<file path="src/rtl/lsu_mem_initiator.sv">
// Load/store initiator: one decoded access from execute to a valid/ready data-memory port.
// Define LSU_ALGEBRAIC_EN to make opcode 42 (lha, sign-extended half-word load) legal.
module lsu_mem_initiator #(
    parameter int unsigned TIMEOUT = 16,
    parameter int unsigned CNT_W   = 5
) (
    input  logic        clk,
    input  logic        rst_n,
    input  logic        req_valid,
    output logic        req_ready,
    input  logic [5:0]  req_opcode,
    input  logic [63:0] req_addr,
    input  logic [63:0] req_wdata,
    output logic        resp_valid,
    input  logic        resp_ready,
    output logic [63:0] resp_data,
    output logic        resp_err,
    output logic        mem_valid,
    input  logic        mem_ready,
    output logic        mem_read,
    output logic        mem_write,
    output logic [63:0] mem_addr,
    output logic [63:0] mem_wdata,
    input  logic [63:0] mem_rdata
);

    typedef enum logic [1:0] {StIdle, StReq, StResp} state_e;

    state_e           state_q;
    logic [CNT_W-1:0] cnt_q;
    logic [1:0]       size_q;
    logic             sext_q;

    logic       dec_legal;
    logic       dec_load;
    logic [1:0] dec_size;
    logic       dec_sext;

    // size: 0 = byte, 1 = half, 2 = word, 3 = double
    always_comb begin
        dec_legal = 1'b1;
        dec_load  = 1'b0;
        dec_size  = 2'd0;
        dec_sext  = 1'b0;
        case (req_opcode)
            6'd34: begin dec_load = 1'b1; dec_size = 2'd0; end
            6'd40: begin dec_load = 1'b1; dec_size = 2'd1; end
            6'd32: begin dec_load = 1'b1; dec_size = 2'd2; end
            6'd58: begin dec_load = 1'b1; dec_size = 2'd3; end
            6'd38: dec_size = 2'd0;
            6'd44: dec_size = 2'd1;
            6'd36: dec_size = 2'd2;
            6'd62: dec_size = 2'd3;
`ifdef LSU_ALGEBRAIC_EN
            6'd42: begin dec_load = 1'b1; dec_size = 2'd1; dec_sext = 1'b1; end
`endif
            default: dec_legal = 1'b0;
        endcase
    end

    function automatic logic [63:0] size_data(input logic [63:0] d, input logic [1:0] sz,
                                              input logic sx);
        logic [63:0] r;
        case (sz)
            2'd0:    r = {56'd0, d[7:0]};
            2'd1:    r = sx ? {{48{d[15]}}, d[15:0]} : {48'd0, d[15:0]};
            2'd2:    r = {32'd0, d[31:0]};
            default: r = d;
        endcase
        return r;
    endfunction

    always_ff @(posedge clk or negedge rst_n) begin
        if (!rst_n) begin
            state_q    <= StIdle;
            cnt_q      <= '0;
            size_q     <= 2'd0;
            sext_q     <= 1'b0;
            req_ready  <= 1'b0;
            resp_valid <= 1'b0;
            resp_data  <= '0;
            resp_err   <= 1'b0;
            mem_valid  <= 1'b0;
            mem_read   <= 1'b0;
            mem_write  <= 1'b0;
            mem_addr   <= '0;
            mem_wdata  <= '0;
        end else begin
            unique case (state_q)
                StIdle: begin
                    if (!req_ready) begin
                        req_ready <= 1'b1;
                    end else if (req_valid) begin
                        req_ready <= 1'b0;
                        size_q    <= dec_size;
                        sext_q    <= dec_sext;
                        cnt_q     <= '0;
                        if (dec_legal) begin
                            mem_valid <= 1'b1;
                            mem_read  <= dec_load;
                            mem_write <= ~dec_load;
                            mem_addr  <= req_addr;
                            mem_wdata <= size_data(req_wdata, dec_size, 1'b0);
                            state_q   <= StReq;
                        end else begin
                            resp_valid <= 1'b1;
                            resp_err   <= 1'b1;
                            resp_data  <= '0;
                            state_q    <= StResp;
                        end
                    end
                end
                StReq: begin
                    // A completion on the final allowed cycle beats the timeout.
                    if (mem_ready || cnt_q == CNT_W'(TIMEOUT - 1)) begin
                        mem_valid  <= 1'b0;
                        mem_read   <= 1'b0;
                        mem_write  <= 1'b0;
                        resp_valid <= 1'b1;
                        resp_err   <= ~mem_ready;
                        resp_data  <= (mem_ready && mem_read) ?
                                      size_data(mem_rdata, size_q, sext_q) : 64'd0;
                        cnt_q      <= '0;
                        state_q    <= StResp;
                    end else begin
                        cnt_q <= cnt_q + CNT_W'(1);
                    end
                end
                StResp: begin
                    if (resp_ready) begin
                        resp_valid <= 1'b0;
                        resp_data  <= '0;
                        resp_err   <= 1'b0;
                        req_ready  <= 1'b1;
                        state_q    <= StIdle;
                    end
                end
                default: state_q <= StIdle;
            endcase
        end
    end

endmodule

</file>
<file path="config.mk">
export PLATFORM = asap7
export DESIGN_NAME = lsu_mem_initiator
export DESIGN_NICKNAME = d
export VERILOG_FILES = /design/src/rtl/lsu_mem_initiator.sv
export SDC_FILE = /design/constraint.sdc
export NUM_CORES = 1
export LEC_CHECK = 0
export CELL_PAD_IN_SITES_DETAIL_PLACEMENT = 0
export CELL_PAD_IN_SITES_GLOBAL_PLACEMENT = 1
export CORE_ASPECT_RATIO = 1.2
export CORE_UTILIZATION = 45
export CORNER = BC
export DETAILED_ROUTE_END_ITERATION = 16
export DONT_BUFFER_PORTS = 1
export GPL_ROUTABILITY_DRIVEN = 0
export MAX_ROUTING_LAYER = M5
export PLACE_DENSITY = 0.74
export SLEW_MARGIN = 20
export SYNTH_ARGS = -nofsm -noshare
export SYNTH_HDL_FRONTEND = slang
export SYNTH_SLANG_ARGS = --single-unit
</file>
<file path="constraint.sdc">
# times in ps, capacitances in fF
create_clock -name clk -period 220 [get_ports clk]
set_input_delay 0 -clock clk [delete_from_list [all_inputs] [get_ports clk]]
set_output_delay 0 -clock clk [all_outputs]
set_load 3 [all_outputs]
</file>
==> results of run 1 <==
[worst reg2reg max path, delay by kind of cell (launching register included)]
family | cells | stage delay (ps)
AO/OA/AOI/OAI | 3 | 105
flip-flops | 1 | 50
buffers and inverters | 2 | 35
AND/OR/NAND/NOR | 1 | 22
[power breakdown]
group / switching, W / internal, W
sequential: 0.000109 / 0.00141
combinational: 0.000912 / 0.000527
clock: 0.000474 / 0.000551
[state kept, by name, indices dropped and copies added (netlist names)]
| register | flops |
|---|---|
| req_ready | 1 |
| mem_wdata | 64 |
| state_q | 2 |
| resp_data | 64 |
| mem_addr | 64 |
| size_q | 2 |
| mem_write | 1 |
| resp_err | 1 |
| mem_read | 1 |
| cnt_q | 5 |
| resp_valid | 1 |
| mem_valid | 1 |
[stage by stage]
step,cells,total power [W],area [sq um]
2_1_floorplan,1051,0.00259,137
3_3_place_gp,1154,0.00269,139
3_5_place_dp,1154,0.00269,139
4_1_cts,1425,0.00385,161
5_1_grt,1713,0.00409,183
6_report,1713,0.00398,183
[worst max-delay path by stage]
stage | start | to | slack [ps] | cells past startpoint
final | state_q[1]$_DFFE_PN0P_ | resp_data[40]$_DFFE_PN0P_ | 2 | 6
after floorplan | state_q[0]$_DFFE_PN0P_ | mem_addr[44]$_DFFE_PN0P_ | 28 | 6
after CTS | state_q[0]$_DFFE_PN0P_ | mem_wdata[30]$_DFFE_PN0P_ | 6 | 6
after global placement | state_q[0]$_DFFE_PN0P_ | mem_wdata[26]$_DFFE_PN0P_ | 12 | 6
after detailed placement | state_q[0]$_DFFE_PN0P_ | mem_wdata[26]$_DFFE_PN0P_ | 8 | 6
after global routing | state_q[1]$_DFFE_PN0P_ | resp_data[40]$_DFFE_PN0P_ | -2 | 6
[timing repair]
action | 4_1_cts | 5_1_grt
setup endpoints to repair | 0 | 10
setup buffers | 0 | 0
endpoints found under the hold margin | 414 | 228
hold buffers | 238 | 286
[Yosys cell counts]
library cell / number / area share
AND3x1: 119 / 0.081
BUFx2: 53 / 0.030
NAND2x1: 3 / 0.0020
AO21x1: 119 / 0.081
AOI211x1: 3 / 0.0041
OAI21x1: 5 / 0.0046
AND2x2: 9 / 0.0061
AO22x1: 17 / 0.017
AND4x1: 2 / 0.0016
BUFx6f: 4 / 0.0046
NOR2x1: 5 / 0.0034
OR3x2: 1 / 0.00080
XNOR2x2: 3 / 0.0038
OR2x2: 1 / 0.00068
AOI21x1: 2 / 0.0018
AO21x2: 1 / 0.00080
AND3x2: 1 / 0.00080
OA211x2: 2 / 0.0018
TIEHIx1: 1 / 0.00034
OAI22x1: 1 / 0.0011
NOR3x1: 1 / 0.0013
OA21x2: 5 / 0.0040
DFFASRHQNx1: 207 / 0.61
OR3x1: 3 / 0.0020
INVx1: 212 / 0.072
AO32x1: 65 / 0.059
[cell families (layout without fill, tap and decap cells)]
| family | count (synthesis) | count (layout) | synth area share |
|---|---|---|---|
| xor gates and xnor gates | 3 | 3 | 0.00376 |
| DFF | 207 | 207 | 0.613 |
| AOI/OAI and AO/OA | 220 | 220 | 0.176 |
| buffers and inverters | 269 | 795 | 0.107 |
| and+or+nand+nor | 145 | 145 | 0.100 |
| other | 1 | 207 | 0.000341 |
[metal layers]
| metal | vias up | routed length (um) |
|---|---|---|
| M7 | - | 0 |
| M6 | 0 | 0 |
| M5 | 0 | 285 |
| M4 | 286 | 621 |
| M3 | 1294 | 1810 |
| M2 | 5953 | 1070 |
| M1 | 4014 | - |
[cells in the final DEF (no fill, tap or decap), drive strengths merged]
master and n:
AND2 9, AND3 120, AND4 2, AO21 120
AO22 17, AO32 65, AOI21 2, AOI211 3
BUF 582, DFFASRHQN 207, INV 213, NAND2 3
NOR2 5, NOR3 1, OA21 5, OA211 2
OAI21 5, OAI22 1, OR2 1, OR3 4
TIEHI 207, XNOR2 3
[final cells by class]
class	count	area [sq um]
Clock buffer	32	4.83
Inverter	212	9.27
Tie cell	207	9.05
Clock inverter	1	0.0729
Multi-Input combinational cell	368	35.9
Sequential cell	207	78.5
Timing Repair Buffer	550	41.4
Tap cell	136	3.97
Fill cell	1271	98.6
==> qor.csv, run 1 <==
metric;value;unit
Clock Skew;3.96;ps
Setup CP Type;reg2reg;
Clock Tree Root;BUFx4;
Cell Pwr Density;21700;nW/um^2
ratio of cells with drive above 1 in the final layout;0.386;
dpl hpwl;2260;um
number of global-route vias before repair;9204;
Diodes inserted;0;
Hold Path Origin;req_wdata[41];
core area;282;sq um
Max Freq;4580;MHz
Total Routing Usage GR;0.137;
Synth Warn #;1;
final period utilization;0.992;
Worst Path Buf+Inv;2;
Critical Path Sink Type;register;
synth-to-layout area growth;42.9;%
CP delay by family, top;compound AO/OA/AOI/OAI gates;
clock net sink count;207;
initial DRC count;378;
final-stage net count;1772;
Max H-tree Level;1;
num ports;401;
synthesis-stage register bit count;207;
sink of the worst hold path;mem_wdata[41]$_DFFE_PN0P_;
synthesized area;128;sq um
reg2reg start;state_q[1]$_DFFE_PN0P_;
Final Hold Fails;228;
Final min period;218;ps
CP max FO;49;
Slowest-stage cell, CP;DFFASRHQNx1;
r2r endpoint;resp_data[40]$_DFFE_PN0P_;
num rows;68;
DR DRC count;0;
failing checks;hold timing;
register area share after synthesis;0.613;
RSZ-0062 raised after global routing;yes;
Routed WL;3790;um
Startpoint Class;register;
M2 usage;0.224;
Mean Syn Cell Area;0.152;sq um
Worst Path Required;284;ps
post-synth cell types;26;
Worst-Margin Slew;192;ps
total CTS buffers;23;
largest stage delay on the critical path;50;ps
setup ws final;1.78;ps
status;finished, violations left;
CP Cell Sequence;INVx1, OR3x1, OA211x2, AO21x2, BUFx6f, AO32x1;
cells after synthesis;845;
# port buffers;0;
Initial Util;0.455;
Reg2Reg Setup Slack;2;ps
CTS Buffer Depth;3;
hold path cells;3;
setup TNS;0;ps
first-pass GRT wire length;4880;um
GR Util M4;0.0507;
Avg WL per Cell;2.21;um
Worst VDD drop;7.31;mV
busiest grt layer;M2;
antenna viol nets, final;0;
WHS;-50.4;ps
total die area;356;sq um
endpoints failing setup;0;
Core Util, Final;0.650;
M3 Use GR;0.201;
CTS tree;done;
global route overflow;0;
post-placement worst setup slack;7.82;ps
clock latency on the worst-skew pair;70;ps
Max Cap Viol;0;
Worst Path Arrival;282;ps
drt pass-1 iters;4;
via count;11500;
Max-Slew Margin vs Limit;0.400;
Register-to-Register Path Depth;6;
largest net degree at the start of global routing;202;
CTS clock-pin slew for the worst setup and hold paths;12;ps
Hold Path Class;in2reg;
Die Ht;20.5;um
Die Wd;17.4;um
max-slew violations;0;
routed vias/inst;6.74;
Lkg Pwr;82.3;nW
Power figures use the tool's default switching activity.
==> run 2: changes to the inputs <==
HOLD_SLACK_MARGIN = 12.0   (was unset)
==> qor.csv, run 2 (synthesized netlist as in run 1, its figures left out) <==
metric;value;unit;change
Critical Path Sink Type;register;;
num ports;401;;unchanged
Hold Path Class;in2reg;;
DR DRC count;0;;unchanged
Final min period;216;ps;-1.76 ps
ratio of cells with drive above 1 in the final layout;0.385;;-0.000634
total CTS buffers;23;;unchanged
endpoints failing setup;0;;unchanged
dpl hpwl;2260;um;unchanged
Cell Pwr Density;21800;nW/um^2;+0.43%
Diodes inserted;0;;unchanged
Clock Tree Root;BUFx4;;
CTS clock-pin slew for the worst setup and hold paths;12;ps;about the same
clock net sink count;207;;unchanged
Max H-tree Level;1;;unchanged
sequential cell area;78.5;sq um;unchanged
clock latency on the worst-skew pair;70;ps;about the same
core area;282;sq um;unchanged
largest net degree at the start of global routing;110;;-46%
Final Cell Area;183;sq um;about the same
CP delay by family, top;simple AND/OR/NAND/NOR gates;;
final period utilization;0.984;;-0.00800
Final Hold Fails;197;;-14%
Worst VDD drop;6.93;mV;-5.2%
Worst Path Required;277;ps;-7 ps
number of global-route vias before repair;9174;;-0.33%
# port buffers;0;;unchanged
Placement Cell Area;139;sq um;unchanged
most common cell after layout, fill and taps aside;BUFx2;;
initial DRC count;353;;-6.6%
Routed WL;3750;um;-1.0%
Die Wd;17.4;um;unchanged
post-placement worst setup slack;7.82;ps;unchanged
Lkg Pwr;82.1;nW;-0.24%
Cells after DPL;1154;;unchanged
Setup CP Type;reg2reg;;
max-slew violations;0;;unchanged
total die area;356;sq um;unchanged
Worst-Margin Slew;176;ps;-16.4 ps
Avg WL per Cell;2.19;um;-1.0%
Slowest-stage cell, CP;DFFASRHQNx1;;
failing checks;hold timing;;
drt pass-1 iters;6;;+2
Die Ht;20.5;um;unchanged
final-stage net count;1772;;unchanged
first-pass GRT wire length;4890;um;+0.18%
Regs by FF count;mem_addr: 64 flops, mem_wdata: 64 flops, resp_data: 64 flops;;
Max-Slew Margin vs Limit;0.451;;+0.0513
WHS;-50.6;ps;-0.176 ps
Worst Path Arrival;273;ps;-9 ps
Clock Skew;3.94;ps;-0.0149 ps
# fillers;1265;;-0.47%
Startpoint Class;register;;
synth-to-layout area growth;42.8;%;about the same
CP Cell Sequence;AND2x2, AND3x2, BUFx3, BUFx3, AND3x1, AO21x1;;
routed vias/inst;6.73;;-0.22%
CTS tree;done;;
setup ws final;3.54;ps;+1.76 ps
Max Cap Viol;0;;unchanged
Total Routing Usage GR;0.137;;+0.000511
Max Freq;4620;MHz;+0.81%
global route overflow;0;;unchanged
Non-Filler Instances;1713;;unchanged
CTS Buffer Depth;3;;unchanged
area occupied by multi-input gates;36.1;sq um;+0.41%
num rows;68;;unchanged
Initial Util;0.455;;unchanged
largest stage delay on the critical path;53;ps;+3 ps
most frequent cells in the layout;BUFx2, INVx1, DFFASRHQNx1, TIEHIx1, AO21x1;;
CP max FO;31;;-37%
antenna viol nets, final;0;;unchanged
status;finished, violations left;;
via count;11500;;-0.22%
most frequent CP cell;BUFx3;;
Worst Path Buf+Inv;2;;unchanged
## run 2: per-stage QoR
| stage | utilization | TNS (ps) | total power [W] |
|---|---|---|---|
| floorplan | - | 0 | 0.00259 |
| global placement | 0.494 | 0 | 0.00269 |
| detailed placement | 0.494 | 0 | 0.00269 |
| CTS | 0.574 | 0 | 0.00387 |
| global route | 0.650 | -6.30 | 0.00411 |
| finish | 0.650 | 0 | 0.00400 |
## run 2: worst register-to-register path, delay by kind of cell (launching register included)
family	cells	stage delay (ps)
compound gates	1	13
buf+inv	2	51
simple gates	3	86
flops	1	53
## run 2: layout make-up
| cell class | count | area share |
|---|---|---|
| sequential | 207 | 0.429 |
| timing repair buffer | 549 | 0.225 |
| multi-input combinational | 369 | 0.197 |
| inverter | 212 | 0.0507 |
| tie | 207 | 0.0495 |
| clock buffer | 32 | 0.0264 |
| tap | 136 | 0.0217 |
| clock inverter | 1 | 0.000399 |
## run 2: final timing paths
| path | start | end | slack (ps) | cells after the start |
|---|---|---|---|---|
| setup / recovery | state_q[0]$_DFFE_PN0P_ | mem_addr[12]$_DFFE_PN0P_ | 4 | 6 |
| hold / removal | req_wdata[41] | mem_wdata[41]$_DFFE_PN0P_ | -51 | 3 |
| setup reg to reg | state_q[0]$_DFFE_PN0P_ | mem_addr[12]$_DFFE_PN0P_ | 4 | 6 |
| hold reg to reg | mem_write$_DFFE_PN0P_ | mem_write$_DFFE_PN0P_ | 39 | 1 |
| max in group asynchronous | rst_n | resp_data[56]$_DFFE_PN0P_ | 133 | 8 |
| min in group asynchronous | rst_n | mem_addr[50]$_DFFE_PN0P_ | 2 | 7 |
## run 2: metal layers
metal,vias to the layer above,part of all wire,wire (um),GRT usage
M3,1252,0.47,1770,0.201
M2,5969,0.28,1060,0.227
M1,4015,-,-,-
M4,286,0.17,632,0.0500
M5,0,0.077,288,0.0446
M7,-,0,0,-
M6,0,0,0,-
## run 2: report_power, final
group	switching [W]	internal (W)	leakage, nW
sequential	0.000108	0.00141	21.5
combinational	0.000917	0.000541	56.5
clock	0.000470	0.000551	4.12
## run 2: repair_timing
action                     4_1_cts  5_1_grt
setup buffers                    0        0
setup endpoints to repair        0       12
hold endpoints to repair       414      218
hold buffers                   238      286
==> run 3: changes to the inputs <==
CORE_UTILIZATION = 44   (was 45)
PLACE_DENSITY = 0.76   (was 0.74)
clock period = 190 ps   (was 220 ps; I/O delays follow)
==> qor.csv, run 3 (synthesized netlist as in run 1, its figures left out) <==
metric;value;unit;change
status;finished, violations left;;
failing checks;hold timing, setup timing;;
Max Cap Viol;0;;unchanged
via count;11800;;+2.7%
Avg WL per Cell;2.21;um;+1.1%
Clock Skew;4.60;ps;+0.653 ps
Lkg Pwr;89.5;nW;+9.0%
busiest grt layer;M2;;
Worst Path Required;244;ps;-33 ps
synth-to-layout area growth;48.0;%;
num ports;401;;unchanged
drt pass-1 iters;4;;-2
Max-Slew Margin vs Limit;0.408;;-0.0437
Diodes inserted;0;;unchanged
most common cell after layout, fill and taps aside;BUFx2;;
WHS;-48.6;ps;+2.02 ps
Cell Pwr Density;26400;nW/um^2;+21%
Critical Path Sink Type;register;;
Die Ht;20.7;um;+1.0%
initial DRC count;369;;+4.5%
Startpoint Class;register;;
most frequent cells in the layout;BUFx2, INVx1, DFFASRHQNx1, TIEHIx1, AO21x1;;
total CTS buffers;23;;unchanged
clock latency on the worst-skew pair;69;ps;about the same
Max Freq;5220;MHz;+13%
Final Hold Fails;196;;-0.51%
hold path cells;3;;unchanged
antenna viol nets, final;0;;unchanged
Initial Util;0.450;;-0.00475
core area;285;sq um;+1.1%
num rows;68;;unchanged
area occupied by multi-input gates;36.2;sq um;+0.24%
Worst VDD drop;9.80;mV;+42%
r2r endpoint;mem_wdata[47]$_DFFE_PN0P_;;
final-stage net count;1815;;+2.4%
Register-to-Register Path Depth;6;;unchanged
DR DRC count;0;;unchanged
largest stage delay on the critical path;48;ps;-5 ps
number of global-route vias before repair;9202;;+0.31%
most frequent CP cell;BUFx6f;;
final period utilization;1.01;;+0.0240
CP max FO;18;;-42%
GR Util M4;0.0445;;-0.00548
Hold Path Origin;req_addr[17];;
Clock Tree Root;BUFx4;;
Routed WL;3900;um;+4.1%
sink of the worst hold path;mem_addr[17]$_DFFE_PN0P_;;
Die Wd;17.6;um;+1.0%
setup ws final;-1.49;ps;-5.04 ps
CP Cell Sequence;AND2x2, AND3x4, NAND2x2, BUFx6f, BUFx6f, AO21x1;;
CTS clock-pin slew for the worst setup and hold paths;13;ps;about the same
max-slew violations;0;;unchanged
largest net degree at the start of global routing;119;;+8.2%
endpoints failing setup;12;;+12
Reg2Reg Setup Slack;-1;ps;-5 ps
routed vias/inst;6.71;;-0.31%
Max H-tree Level;1;;unchanged
RSZ-0062 raised after global routing;yes;;
ratio of cells with drive above 1 in the final layout;0.406;;+0.0211
CTS Buffer Depth;3;;unchanged
Total Routing Usage GR;0.137;;-0.000600
reg2reg start;state_q[0]$_DFFE_PN0P_;;
Worst Path Arrival;245;ps;-28 ps
Core Util, Final;0.666;;+0.0166
global route overflow;0;;unchanged
sequential cell area;78.5;sq um;unchanged
Setup CP Type;reg2reg;;
Slowest-stage cell, CP;DFFASRHQNx1;;
# fillers;1158;;-8.5%
dpl hpwl;2300;um;+1.5%
# port buffers;0;;unchanged
total die area;364;sq um;+2.0%
M2 usage;0.227;;+0.000346
Regs by FF count;mem_addr: 64 flops, mem_wdata: 64 flops, resp_data: 64 flops;;
M3 Use GR;0.203;;+0.00130
CTS tree;done;;
Worst-Margin Slew;190;ps;+14.0 ps
Final min period;191;ps;-25.0 ps
Hold Path Class;in2reg;;
clock net sink count;207;;unchanged
first-pass GRT wire length;4960;um;+1.4%
==> run 3: cell count changes in the layout (fill, tap and decap cells not counted), sizes merged <==
| cell | delta |
|---|---|
| BUF | +53 |
| NAND2 | -1 |
| INV | -1 |
==> run 3: how the worst max path moves through the flow <==
stage / depth (start not counted) / slack (ps) / to / start
6_report: 6 / -1 / mem_wdata[47]$_DFFE_PN0P_ / state_q[0]$_DFFE_PN0P_
5_1_grt: 6 / -5 / mem_wdata[48]$_DFFE_PN0P_ / state_q[1]$_DFFE_PN0P_
4_1_cts: 6 / 1 / mem_wdata[28]$_DFFE_PN0P_ / state_q[0]$_DFFE_PN0P_
3_5_place_dp: 6 / 0.8 / resp_data[62]$_DFFE_PN0P_ / state_q[1]$_DFFE_PN0P_
3_3_place_gp: 6 / 3 / mem_wdata[18]$_DFFE_PN0P_ / state_q[0]$_DFFE_PN0P_
2_1_floorplan: 6 / -2 / resp_data[32]$_DFFE_PN0P_ / state_q[0]$_DFFE_PN0P_
==> run 3: final cells by class <==
type                            instances  share of cell area
Timing Repair Buffer                  593               0.244
Sequential cell                       207               0.414
Inverter                              212              0.0489
Multi-Input combinational cell        368               0.191
Tap cell                              136              0.0209
Clock buffer                           41              0.0339
Tie cell                              207              0.0478
==> run 3: per-layer routing <==
metal / share of wire / wire length [um] / vias to the layer above
M7: 0 / 0 / -
M6: 0 / 0 / 0
M5: 0.066 / 258 / 0
M4: 0.16 / 611 / 291
M3: 0.49 / 1920 / 1306
M2: 0.29 / 1120 / 6123
M1: - / - / 4108
==> run 3: worst max-delay path, delay by kind of cell, from the launching register on <==
kind            cells  cell delay [ps]
compound gates      1               16
buf+inv             2               41
flops               1               48
simple gates        3               58
==> run 3: what timing repair did <==
action | 4_1_cts | 5_1_grt
pin swaps | 0 | 13
cloned | 1 | 2
setup buffers | 1 | 0
hold buffers | 245 | 295
hold endpoints to repair | 414 | 230
setup endpoints to repair | 46 | 93
==> run 3: through the flow <==
step	worst slack [ps]	power [W]	instances	setup TNS, ps	cell area (sq um)
after global placement	3.16	0.00320	1178	0	142
after CTS	0.971	0.00481	1466	0	167
final	-1.49	0.00501	1764	-7.65	190
after floorplan	-1.86	0.00300	1051	-55.9	137
after global routing	-5.37	0.00514	1764	-195	190
after detailed placement	0.839	0.00320	1178	0	142
==> run 3: power breakdown <==
part | internal [W] | switching, W | leakage, nW
clock | 0.000858 | 0.000570 | 5.52
sequential | 0.00163 | 0.000121 | 21.5
combinational | 0.000730 | 0.00110 | 62.5
